===== config.mk =====
export PLATFORM = ihp-sg13g2
export DESIGN_NAME = apb_master_bridge
export DESIGN_NICKNAME = d
export VERILOG_FILES = /design/src/rtl/apb_master_bridge.sv
export SDC_FILE = /design/constraint.sdc
export NUM_CORES = 1
export LEC_CHECK = 0
export CAP_MARGIN = 20
export CORE_ASPECT_RATIO = 0.5
export CORE_UTILIZATION = 35
export DETAILED_ROUTE_END_ITERATION = 6
export DONT_BUFFER_PORTS = 1
export GPL_ROUTABILITY_DRIVEN = 0
export HOLD_SLACK_MARGIN = 0.03
export PLACE_DENSITY = 0.51
export SYNTH_ARGS = -nofsm -noshare
export SYNTH_HDL_FRONTEND = slang
export SYNTH_SLANG_ARGS = --single-unit
export TNS_END_PERCENT = 50

===== constraint.sdc =====
create_clock -name clk -period 1.62 [get_ports clk]
set_input_delay 0.324 -clock clk [delete_from_list [all_inputs] [get_ports clk]]
set_output_delay 0.324 -clock clk [all_outputs]
set_load 0.05 [all_outputs]

===== src/rtl/apb_master_bridge.sv =====
// APB master bridge: turns a single-request core interface into APB SETUP/ACCESS sequences.
// Optional ACCESS-phase timeout abort is enabled by defining APB_MASTER_TIMEOUT_EN.
//
//   state  | meaning
//   IDLE   | no transfer; PSEL low, request accepted here
//   SETUP  | PSEL high, PENABLE low for one cycle
//   ACCESS | PSEL and PENABLE high until PREADY (or timeout)
module apb_master_bridge #(
  parameter int BUS_WIDTH      = 16,
  parameter int DATA_WIDTH     = 16,
  parameter int TIMEOUT_CYCLES = 255
) (
  input  logic                  clk,
  input  logic                  reset,
  input  logic                  req,
  input  logic                  req_we,
  input  logic [BUS_WIDTH-1:0]  req_addr,
  input  logic [DATA_WIDTH-1:0] req_wdata,
  output logic                  busy,
  output logic                  done,
  output logic                  err,
  output logic [DATA_WIDTH-1:0] rdata,
  output logic [BUS_WIDTH-1:0]  M_PADDR,
  output logic                  M_PWRITE,
  output logic                  M_PSELx,
  output logic                  M_PENABLE,
  output logic [DATA_WIDTH-1:0] M_PWDATA,
  input  logic [DATA_WIDTH-1:0] M_PRDATA,
  input  logic                  M_PREADY
);

  typedef enum logic [1:0] {
    IDLE   = 2'd0,
    SETUP  = 2'd1,
    ACCESS = 2'd2
  } state_t;

  state_t state, next_state;

  logic accept;
  logic complete;
  logic timeout;

  logic                  busy_d, done_d, err_d, psel_d, penable_d, pwrite_d;
  logic [DATA_WIDTH-1:0] rdata_d, pwdata_d;
  logic [BUS_WIDTH-1:0]  paddr_d;

  if (TIMEOUT_CYCLES < 1) begin : g_bad_timeout
    $error("apb_master_bridge: TIMEOUT_CYCLES must be at least 1");
  end

  assign accept   = (state == IDLE) && req;
  assign complete = (state == ACCESS) && M_PREADY;

`ifdef APB_MASTER_TIMEOUT_EN
  localparam int CNT_W = (TIMEOUT_CYCLES >= 256) ? $clog2(TIMEOUT_CYCLES + 1) : 8;
  localparam logic [CNT_W-1:0] TO_LAST = CNT_W'(TIMEOUT_CYCLES - 1);

  logic [CNT_W-1:0] wait_cnt;

  // Held at zero outside ACCESS, so it is clear on every entry to ACCESS.
  always_ff @(posedge clk or posedge reset) begin
    if (reset) begin
      wait_cnt <= '0;
    end else if (state != ACCESS) begin
      wait_cnt <= '0;
    end else if (!M_PREADY) begin
      wait_cnt <= wait_cnt + 1'b1;
    end
  end

  // A PREADY in the expiring cycle wins: timeout requires PREADY low.
  assign timeout = (state == ACCESS) && !M_PREADY && (wait_cnt == TO_LAST);
`else
  assign timeout = 1'b0;
`endif

  always_ff @(posedge clk or posedge reset) begin
    if (reset) begin
      state <= IDLE;
    end else begin
      state <= next_state;
    end
  end

  always_comb begin
    next_state = state;
    case (state)
      IDLE:    if (req) next_state = SETUP;
      SETUP:   next_state = ACCESS;
      ACCESS:  if (complete || timeout) next_state = IDLE;
      default: next_state = IDLE;
    endcase
  end

  // Registered outputs are computed from next_state so they line up with the state register.
  always_comb begin
    busy_d    = (next_state != IDLE);
    psel_d    = (next_state != IDLE);
    penable_d = (next_state == ACCESS);
    done_d    = complete || timeout;
    err_d     = timeout;
    paddr_d   = M_PADDR;
    pwrite_d  = M_PWRITE;
    pwdata_d  = M_PWDATA;
    rdata_d   = rdata;
    if (accept) begin
      paddr_d  = req_addr;
      pwrite_d = req_we;
      pwdata_d = req_wdata;
    end
    if (complete && !M_PWRITE) begin
      rdata_d = M_PRDATA;
    end else if (timeout) begin
      rdata_d = '0;
    end
  end

  always_ff @(posedge clk or posedge reset) begin
    if (reset) begin
      busy      <= 1'b0;
      done      <= 1'b0;
      err       <= 1'b0;
      rdata     <= '0;
      M_PADDR   <= '0;
      M_PWRITE  <= 1'b0;
      M_PSELx   <= 1'b0;
      M_PENABLE <= 1'b0;
      M_PWDATA  <= '0;
    end else begin
      busy      <= busy_d;
      done      <= done_d;
      err       <= err_d;
      rdata     <= rdata_d;
      M_PADDR   <= paddr_d;
      M_PWRITE  <= pwrite_d;
      M_PSELx   <= psel_d;
      M_PENABLE <= penable_d;
      M_PWDATA  <= pwdata_d;
    end
  end

endmodule

==> flow_metrics.tcl, run 1 <==
set metrics [dict create \
    ys_types 14 \
    postCtsResizedCells 0 \
    fmax_ghz 0.7898 \
    worst_pin_slew_ns 0.4301 \
    area.growth.synth_to_final_pct 7.882 \
    wirelength_mm 6.399 \
    reg2reg_slack_ns 0.35 \
    start_kind "register" \
    root_buffer "buf_8" \
    cp_data_arrival_time_ns 1.32 \
    min_period_over_period_pct 78.15 \
    synth_common_cells "dfrbpq_1, mux2_1, mux2_2" \
    drv_fanout 0 \
    metal3_length_mm 2.808 \
    worst-setup-path-type "register to register" \
    p_leak_nw 395.3 \
    ys_seq_area_share_pct 70.49 \
    synth_seq_cells 53 \
    layout_min_cycle_time_ns 1.266 \
    clock_skew_ns 0.002246 \
    reg2reg_from "M_PWRITE$_DFFE_PP0P_" \
    die_w_um 180.1 \
    syn_area_um2 3683 \
    io_buffer_count 0 \
    dieArea_um2 19370 \
    drive_above_1_share_pct 15.97 \
    critPathLaunch "M_PWRITE$_DFFE_PP0P_" \
    cts-hold-fix-buffers 0 \
    syn_avg_cell_area_um2 30.19 \
    power_w 0.005366 \
    end_kind "register" \
    hold_viol_final 0 \
    wl_metal4_um 4 \
    slew_violations 0 \
    postSynthCellCount 122 \
    layout.nets 196 \
    dp_hpwl_mm 5.241 \
    clk_path_buf_depth 2 \
    dieHeight_um 107.5 \
    ys_warn_count 1 \
    hold_depth 1 \
    io_pins 107 \
    final_area_um2 3974 \
    antenna_found_initial 0 \
    fill_cells 557 \
    grt_max_degree 9 \
    via_per_inst 6.569 \
    synthesis.nets 175 \
    n_tap_cell 0 \
    grt_pass1_wl_mm 9.093 \
    worst_r2r_endpoint "rdata[15]$_DFFE_PP0P_" \
    post-synth-top-count-cell "dfrbpq_1" \
    outcome "completed" \
    cts.sinks 53 \
    grt.total_usage_pct 4.583 \
    tns_ns 0 \
    dr.pass1.iters 4 \
    synth_area_leaders "dfrbpq_1, mux2_1, mux2_2" \
    start_util_pct 37.47 \
    grt_pass1_vias 1119 \
    critPathRequiredTime_ns 1.67 \
    min_from "M_PREADY" \
    reg2reg_depth 3 \
    n_antenna_cell 0 \
    wl_metal2_mm 3.586 \
    setup_violations 0 \
    wl_per_cell_um 44.44 \
    cts_buffers 9 \
    coreArea_um2 9830 \
    clock_latency_ns 0.17 \
    crit_end "rdata[15]$_DFFE_PP0P_" \
    path_clk_slew_ns 0.03 \
    vias 946 \
    grt.overflow.total 0 \
    placed_area_um2 3745 \
    ant_nets 0 \
    power_density_nw_per_um2 1351 \
    cts_tree "done" \
    synthFlopType "dfrbpq_1" \
    yosysTopAreaCell "dfrbpq_1" \
    ir_worst_vdd_mv 7.667 \
    drt_iter0_drc 44 \
    hold_class "primary input to register" \
    slew_headroom_pct 82.85 \
    cts_max_level 3 \
    rows 18 \
    fin_cells 144 \
    rsz0062_at_grt "no" \
    drc 0 \
    synth_top_area_share_pct 70.49 \
    cts_setup_buffers 0 \
    place_inst 132 \
    maxCapViolations 0 \
    whs_ns 0.2294 \
    cp_max_fo 8 \
]
-- state kept, by name (all words and copies together) (netlist names) --
register,count
M_PWDATA,16
M_PADDR,16
state,1
done,1
M_PSELx,1
rdata,16
M_PENABLE,1
M_PWRITE,1
-- report_power, final --
group / switching, W / total [W] / internal (W)
logic: 0.000212 / 0.000660 / 0.000448
clock network: 0.000304 / 0.000718 / 0.000414
registers: 0.00133 / 0.00399 / 0.00266
total: 0.00185 / 0.00537 / 0.00352
-- cell usage in the layout (no fill, tap or decap) --
cell type | netlist | routed
nor3_2 | 1 | 1
buf_1 | 3 | 11
nand2_1 | 1 | 1
buf_8 | 1 | 9
tielo | 1 | 1
nand3b_1 | 1 | 1
nor2_1 | 1 | 1
mux2_2 | 6 | 6
mux2_1 | 43 | 43
dfrbpq_1 | 53 | 53
inv_1 | 4 | 7
buf_2 | 3 | 6
nand2b_2 | 1 | 1
o21ai_1 | 3 | 3
-- logic make-up after synthesis --
group,count (synthesis),synth area share [%]
AND/OR/NAND/NOR,5,1.576
multiplexers,49,24.43
AO/OA/AOI/OAI,3,0.7389
flip-flops,53,70.49
buffers and inverters,11,2.562
other,1,0.1970
-- worst max-delay path, stage by stage, from the launching register on --
cell	delay (ns)
dfrbpq_1	0.31
nor3_2	0.34
buf_1	0.28
mux2_1	0.22
-- layer usage --
metal	track usage (%)	share of wire, %
Metal5	0	0
Metal4	0	0.063
Metal3	7.325	44
Metal2	11.69	56
-- cell type report --
class	instances	area [um^2]	area share, %
repair buffers	17	134.3	3.379
inverters	4	21.77	0.5479
clock inverters	3	16.33	0.4110
tie cells	1	7.258	0.1826
flip-flops and latches	53	2596	65.34
clock buffers	9	212.3	5.342
multi-input cells	57	985.2	24.79
-- worst min-delay path by stage --
stage                               end  slack (ns)
floorplan           M_PENABLE$_DFF_PP0_        0.28
global placement    M_PENABLE$_DFF_PP0_        0.29
detailed placement  M_PENABLE$_DFF_PP0_        0.31
CTS                   M_PSELx$_DFF_PP0_        0.22
global route          M_PSELx$_DFF_PP0_        0.22
finish                M_PSELx$_DFF_PP0_        0.23
-- stage by stage --
| step | util [%] | setup WS [ns] |
|---|---|---|
| floorplan | - | 0.1602 |
| finish | 40.42 | 0.3539 |
| global route | 40.42 | 0.2574 |
| global placement | 38.10 | 0.3627 |
| detailed placement | 38.10 | 0.3340 |
| CTS | 40.42 | 0.3289 |
(Power assumes the default switching activity.)
==> inputs of run 2 (changes only) <==
- ABC_AREA: not set -> 1
- clock period: 1.62 -> 1.33 ns (I/O delays scaled with it)
==> run 2 against run 1 <==
Against the previous run:
- largest power group unchanged
- critical path depth is 3 higher
- worst setup slack worse by 0.058 ns
- cell count is 77% higher
- clock skew grew 0.00082 ns
- first-iteration DRC count shrank 6.8%
- count of clock-buffer cells in the layout unchanged
==> flow_metrics.tcl, run 2 <==
set metrics [dict create \
    coreArea_um2 10790 \
    drt_iter0_drc 41 \
    hold_class "primary input to register" \
    via_per_inst 5.816 \
    hold_depth 2 \
    dp_hpwl_mm 6.362 \
    area.growth.synth_to_final_pct 7.335 \
    vias 1483 \
    reg2reg_slack_ns 0.30 \
    rsz0062_at_grt "no" \
    syn_avg_cell_area_um2 17.32 \
    yosysTopAreaCell "dfrbpq_1" \
    clk_path_buf_depth 2 \
    synthFlopType "dfrbpq_1" \
    clock_latency_ns 0.17 \
    slew_headroom_pct 83.37 \
    grt_pass1_wl_mm 11.10 \
    wirelength_mm 7.743 \
    synth_seq_cells 53 \
    slew_violations 0 \
    reg2reg_from "M_PENABLE$_DFF_PP0_" \
    min_period_over_period_pct 77.75 \
    fmax_ghz 0.9670 \
    cts_tree "done" \
    dieHeight_um 110.4 \
    reg_top3 "M_PADDR: 16 flops, M_PWDATA: 16 flops, rdata: 16 flops" \
    io_buffer_count 0 \
    critPathLaunch "M_PENABLE$_DFF_PP0_" \
    synth_area_leaders "dfrbpq_1, nand2_1, o21ai_1" \
    n_antenna_cell 0 \
    fin_util_pct 39.62 \
    final_cell_mix "nand2_1, dfrbpq_1, inv_1" \
    clock_skew_ns 0.003069 \
    end_kind "register" \
    ys_types 16 \
    cts_setup_buffers 0 \
    reg2reg_depth 6 \
    power_w 0.006277 \
    cts_buffers 9 \
    ys_warn_count 1 \
    ys_seq_area_share_pct 65.19 \
    synth_top_area_share_pct 65.19 \
    synthesis.nets 283 \
    cts_max_level 3 \
    dieArea_um2 20520 \
    maxCapViolations 0 \
    worst-setup-path-type "register to register" \
    final_common_cell "nand2_1" \
    power_density_nw_per_um2 1468 \
    synth_common_cells "nand2_1, dfrbpq_1, inv_1" \
    antenna_found_initial 0 \
    die_w_um 185.9 \
    drc 0 \
    tns_ns 0 \
    grt.overflow.total 0 \
    grt.total_usage_pct 5.030 \
    worst_pin_slew_ns 0.4170 \
    crit_end "rdata[1]$_DFFE_PP0P_" \
    drv_fanout 0 \
    p_leak_nw 424.2 \
    io_pins 107 \
    layout.nets 307 \
    ir_worst_vdd_mv 16.35 \
    outcome "completed" \
    drive_above_1_share_pct 5.098 \
    rows 19 \
    postCtsResizedCells 0 \
    cp_data_arrival_time_ns 1.09 \
    start_util_pct 36.91 \
    dr.pass1.iters 4 \
    critPathRequiredTime_ns 1.38 \
    root_buffer "buf_8" \
    start_kind "register" \
    layout_min_cycle_time_ns 1.034 \
    wl_per_cell_um 30.36 \
    post-synth-top-count-cell "nand2_1" \
    setup_violations 0 \
    n_tap_cell 0 \
    syn_area_um2 3983 \
    postSynthCellCount 230 \
    grt_max_degree 19 \
    cp_max_fo 8 \
    path_clk_slew_ns 0.03 \
    hold_viol_final 0 \
    cts.sinks 53 \
    ant_nets 0 \
    worst_r2r_endpoint "rdata[1]$_DFFE_PP0P_" \
    cts-hold-fix-buffers 0 \
    grt_pass1_vias 1492 \
    fill_cells 676 \
]
==> run 2: cell type report <==
cell class	instances	area (um^2)	share of cell area (%)
sequential	53	2596	60.74
multi-input combinational	122	1014	23.73
timing repair buffer	29	217.7	5.093
clock buffer	9	212.3	4.966
inverter	38	210.5	4.924
clock inverter	3	16.33	0.3820
tie	1	7.258	0.1698
==> run 2: cells by family after synthesis <==
| kind of cell | after synthesis | share of synthesized area, % |
|---|---|---|
| AO/OA/AOI/OAI | 33 | 7.517 |
| buffers and inverters | 54 | 9.157 |
| flip-flops | 53 | 65.19 |
| other | 1 | 0.1822 |
| AND/OR/NAND/NOR | 89 | 17.95 |
==> run 2: through the flow <==
| step | instances | setup slack [ns] | hold slack [ns] | cell area (um^2) |
|---|---|---|---|---|
| after floorplan | 230 | 0.3469 | 0.2763 | 3984 |
| after global placement | 243 | 0.3607 | 0.2857 | 4046 |
| after detailed placement | 243 | 0.2926 | 0.2978 | 4046 |
| after CTS | 255 | 0.2790 | 0.1902 | 4275 |
| after global routing | 255 | 0.1589 | 0.1845 | 4275 |
| final | 255 | 0.2959 | 0.2024 | 4275 |
==> run 2: worst min-delay path by stage <==
stage / from / slack, ns / end
global placement: M_PENABLE$_DFF_PP0_ / 0.29 / done$_DFF_PP0_
detailed placement: state[0]$_DFF_PP0_ / 0.30 / done$_DFF_PP0_
floorplan: state[0]$_DFF_PP0_ / 0.28 / done$_DFF_PP0_
finish: req_addr[11] / 0.20 / M_PADDR[11]$_DFFE_PP0P_
global route: M_PRDATA[2] / 0.18 / rdata[2]$_DFFE_PP0P_
CTS: req_addr[11] / 0.19 / M_PADDR[11]$_DFFE_PP0P_
==> run 2: per-layer routing <==
layer	wire length [um]	share of wire (%)	global-route usage (%)
Metal5	0	0	0
Metal4	54	0.70	0
Metal2	4516	58	13.14
Metal3	3172	41	7.576
==> run 2: power breakdown <==
part / switching [W] / internal, W
sequential: 0.00147 / 0.00317
clock: 0.000371 / 0.000505
combinational: 0.000498 / 0.000267
==> run 2: worst max-delay path, cell delays in order (launching register included) <==
cell and delay [ns]:
dfrbpq_1 0.19, inv_2 0.05, nor2_2 0.11, nand3_1 0.25, buf_1 0.20, nand2_1 0.07, nand2_1 0.05
==> inputs of run 3 (changes only) <==
- PLACE_DENSITY: 0.51 -> 0.53
- clock period: 1.33 -> 0.95 ns (I/O delays scaled with it)
==> run 3 against run 2 <==
Against the previous run:
- hold slack got worse by 0.076 ns
- critical path type unchanged
- global-route usage grew 0.058 points
- combinational power is 70% higher
- largest power group unchanged
- register-to-register slack got worse by 0.19 ns
- die area is the same
- power grew 41%
==> flow_metrics.tcl, run 3 (synthesis gave the netlist of run 2 again) <==
set metrics [dict create \
    outcome "completed" \
    place_inst 251 \
    root_buffer "buf_8" \
    dieHeight_um 110.4 \
    end_kind "register" \
    grt_max_degree 19 \
    clock_latency_ns 0.17 \
    wl_per_cell_um 28.79 \
    max_stage_delay_ns 0.21 \
    grt_pass1_vias 1613 \
    vias 1498 \
    cts.sinks 53 \
    fmax_ghz 1.182 \
    hold_class "primary input to register" \
    n_tap_cell 0 \
    cp_max_fo 8 \
    layout_min_cycle_time_ns 0.8462 \
    path_clk_slew_ns 0.03 \
    grt_pass1_wl_mm 11.37 \
    setup_violations 0 \
    grt.overflow.total 0 \
    cts-hold-fix-buffers 0 \
    rsz0062_at_grt "no" \
    ir_worst_vdd_mv 39.18 \
    final_area_um2 4382 \
    n_antenna_cell 0 \
    power_w 0.008837 \
    cts_setup_buffers 0 \
    dp_hpwl_mm 6.324 \
    cts_tree "done" \
    reg_top3 "M_PADDR: 16 flops, M_PWDATA: 16 flops, rdata: 16 flops" \
    final_cell_mix "nand2_1, dfrbpq_1, inv_1" \
    slew_violations 0 \
    die_w_um 185.9 \
    start_kind "register" \
    fin_cells 263 \
    tns_ns 0 \
    cts_max_level 3 \
    fill_cells 678 \
    critPathRequiredTime_ns 0.99 \
    drv_fanout 0 \
    cp_data_arrival_time_ns 0.89 \
    layout.nets 315 \
    antenna_found_initial 0 \
    path_cells "inv_1 > nand3_1 > buf_4 > buf_1 > nand2_1 > o21ai_1" \
    wirelength_mm 7.573 \
    grt.total_usage_pct 5.088 \
    postCtsResizedCells 0 \
    ant_nets 0 \
    dieArea_um2 20520 \
    dr.pass1.iters 4 \
    drt_iter0_drc 44 \
    multi_input_area_um2 1014 \
    hold_viol_final 0 \
    maxCapViolations 0 \
    min_period_over_period_pct 89.07 \
    rows 19 \
    placed_area_um2 4148 \
    io_pins 107 \
    power_density_nw_per_um2 2017 \
    slew_headroom_pct 89.92 \
    start_util_pct 36.91 \
    area.growth.synth_to_final_pct 10.02 \
    worst_pin_slew_ns 0.2527 \
    seq_area_um2 2596 \
    critPathSlowestCell "dfrbpq_1" \
    worst-setup-path-type "register to register" \
    via_per_inst 5.696 \
    p_leak_nw 419.0 \
    drc 0 \
    final_common_cell "nand2_1" \
    io_buffer_count 0 \
    drive_above_1_share_pct 9.125 \
    coreArea_um2 10790 \
    clock_skew_ns 0.001985 \
    clk_path_buf_depth 2 \
    cts_buffers 9 \
]
[run 3: worst max-delay path, delay by kind of cell (launching register included)]
kind | cells | cell delay, ns
DFF | 1 | 0.21
AOI/OAI and AO/OA | 1 | 0.05
buffers and inverters | 3 | 0.31
and+or+nand+nor | 2 | 0.13
[run 3: metal layers]
metal | wire length [um] | GRT usage, % | part of all wire (%)
Metal2 | 4497 | 13.22 | 59
Metal3 | 3064 | 7.713 | 40
Metal4 | 12 | 0 | 0.16
Metal5 | 0 | 0 | 0
[run 3: cell type report]
| class | instances | share of cell area, % |
|---|---|---|
| multi-input combinational | 122 | 23.15 |
| clock buffer | 9 | 4.845 |
| inverter | 38 | 4.803 |
| tie | 1 | 0.1656 |
| clock inverter | 3 | 0.3727 |
| timing repair buffer | 37 | 7.412 |
| sequential | 53 | 59.25 |
[run 3: worst paths after layout]
check / startpoint / to / slack [ns] / cells after the start
setup / recovery: state[0]$_DFF_PP0_ / M_PADDR[9]$_DFFE_PP0P_ / 0.10 / 6
hold / removal: req_wdata[5] / M_PWDATA[5]$_DFFE_PP0P_ / 0.13 / 2
setup reg to reg: state[0]$_DFF_PP0_ / M_PADDR[9]$_DFFE_PP0P_ / 0.10 / 6
hold reg to reg: M_PWDATA[9]$_DFFE_PP0P_ / M_PWDATA[9]$_DFFE_PP0P_ / 0.29 / 2
max in group asynchronous: reset / M_PWDATA[2]$_DFFE_PP0P_ / 0.43 / 2
min in group asynchronous: reset / M_PADDR[10]$_DFFE_PP0P_ / 0.22 / 1
[run 3: report_power, final]
part           switching [W]  internal, W  total (W)
clock network       0.000507     0.000706    0.00121
registers            0.00189      0.00443    0.00632
logic               0.000854     0.000449    0.00130
[run 3: through the flow]
| stage | setup WS, ns | utilization, % | hold WS, ns |
|---|---|---|---|
| global placement | 0.1071 | 38.44 | 0.2810 |
| CTS | 0.09085 | 40.56 | 0.1098 |
| detailed placement | 0.09712 | 38.44 | 0.2832 |
| global route | 0.009380 | 40.61 | 0.1124 |
| finish | 0.1038 | 40.61 | 0.1265 |
| floorplan | -0.03306 | - | 0.2763 |
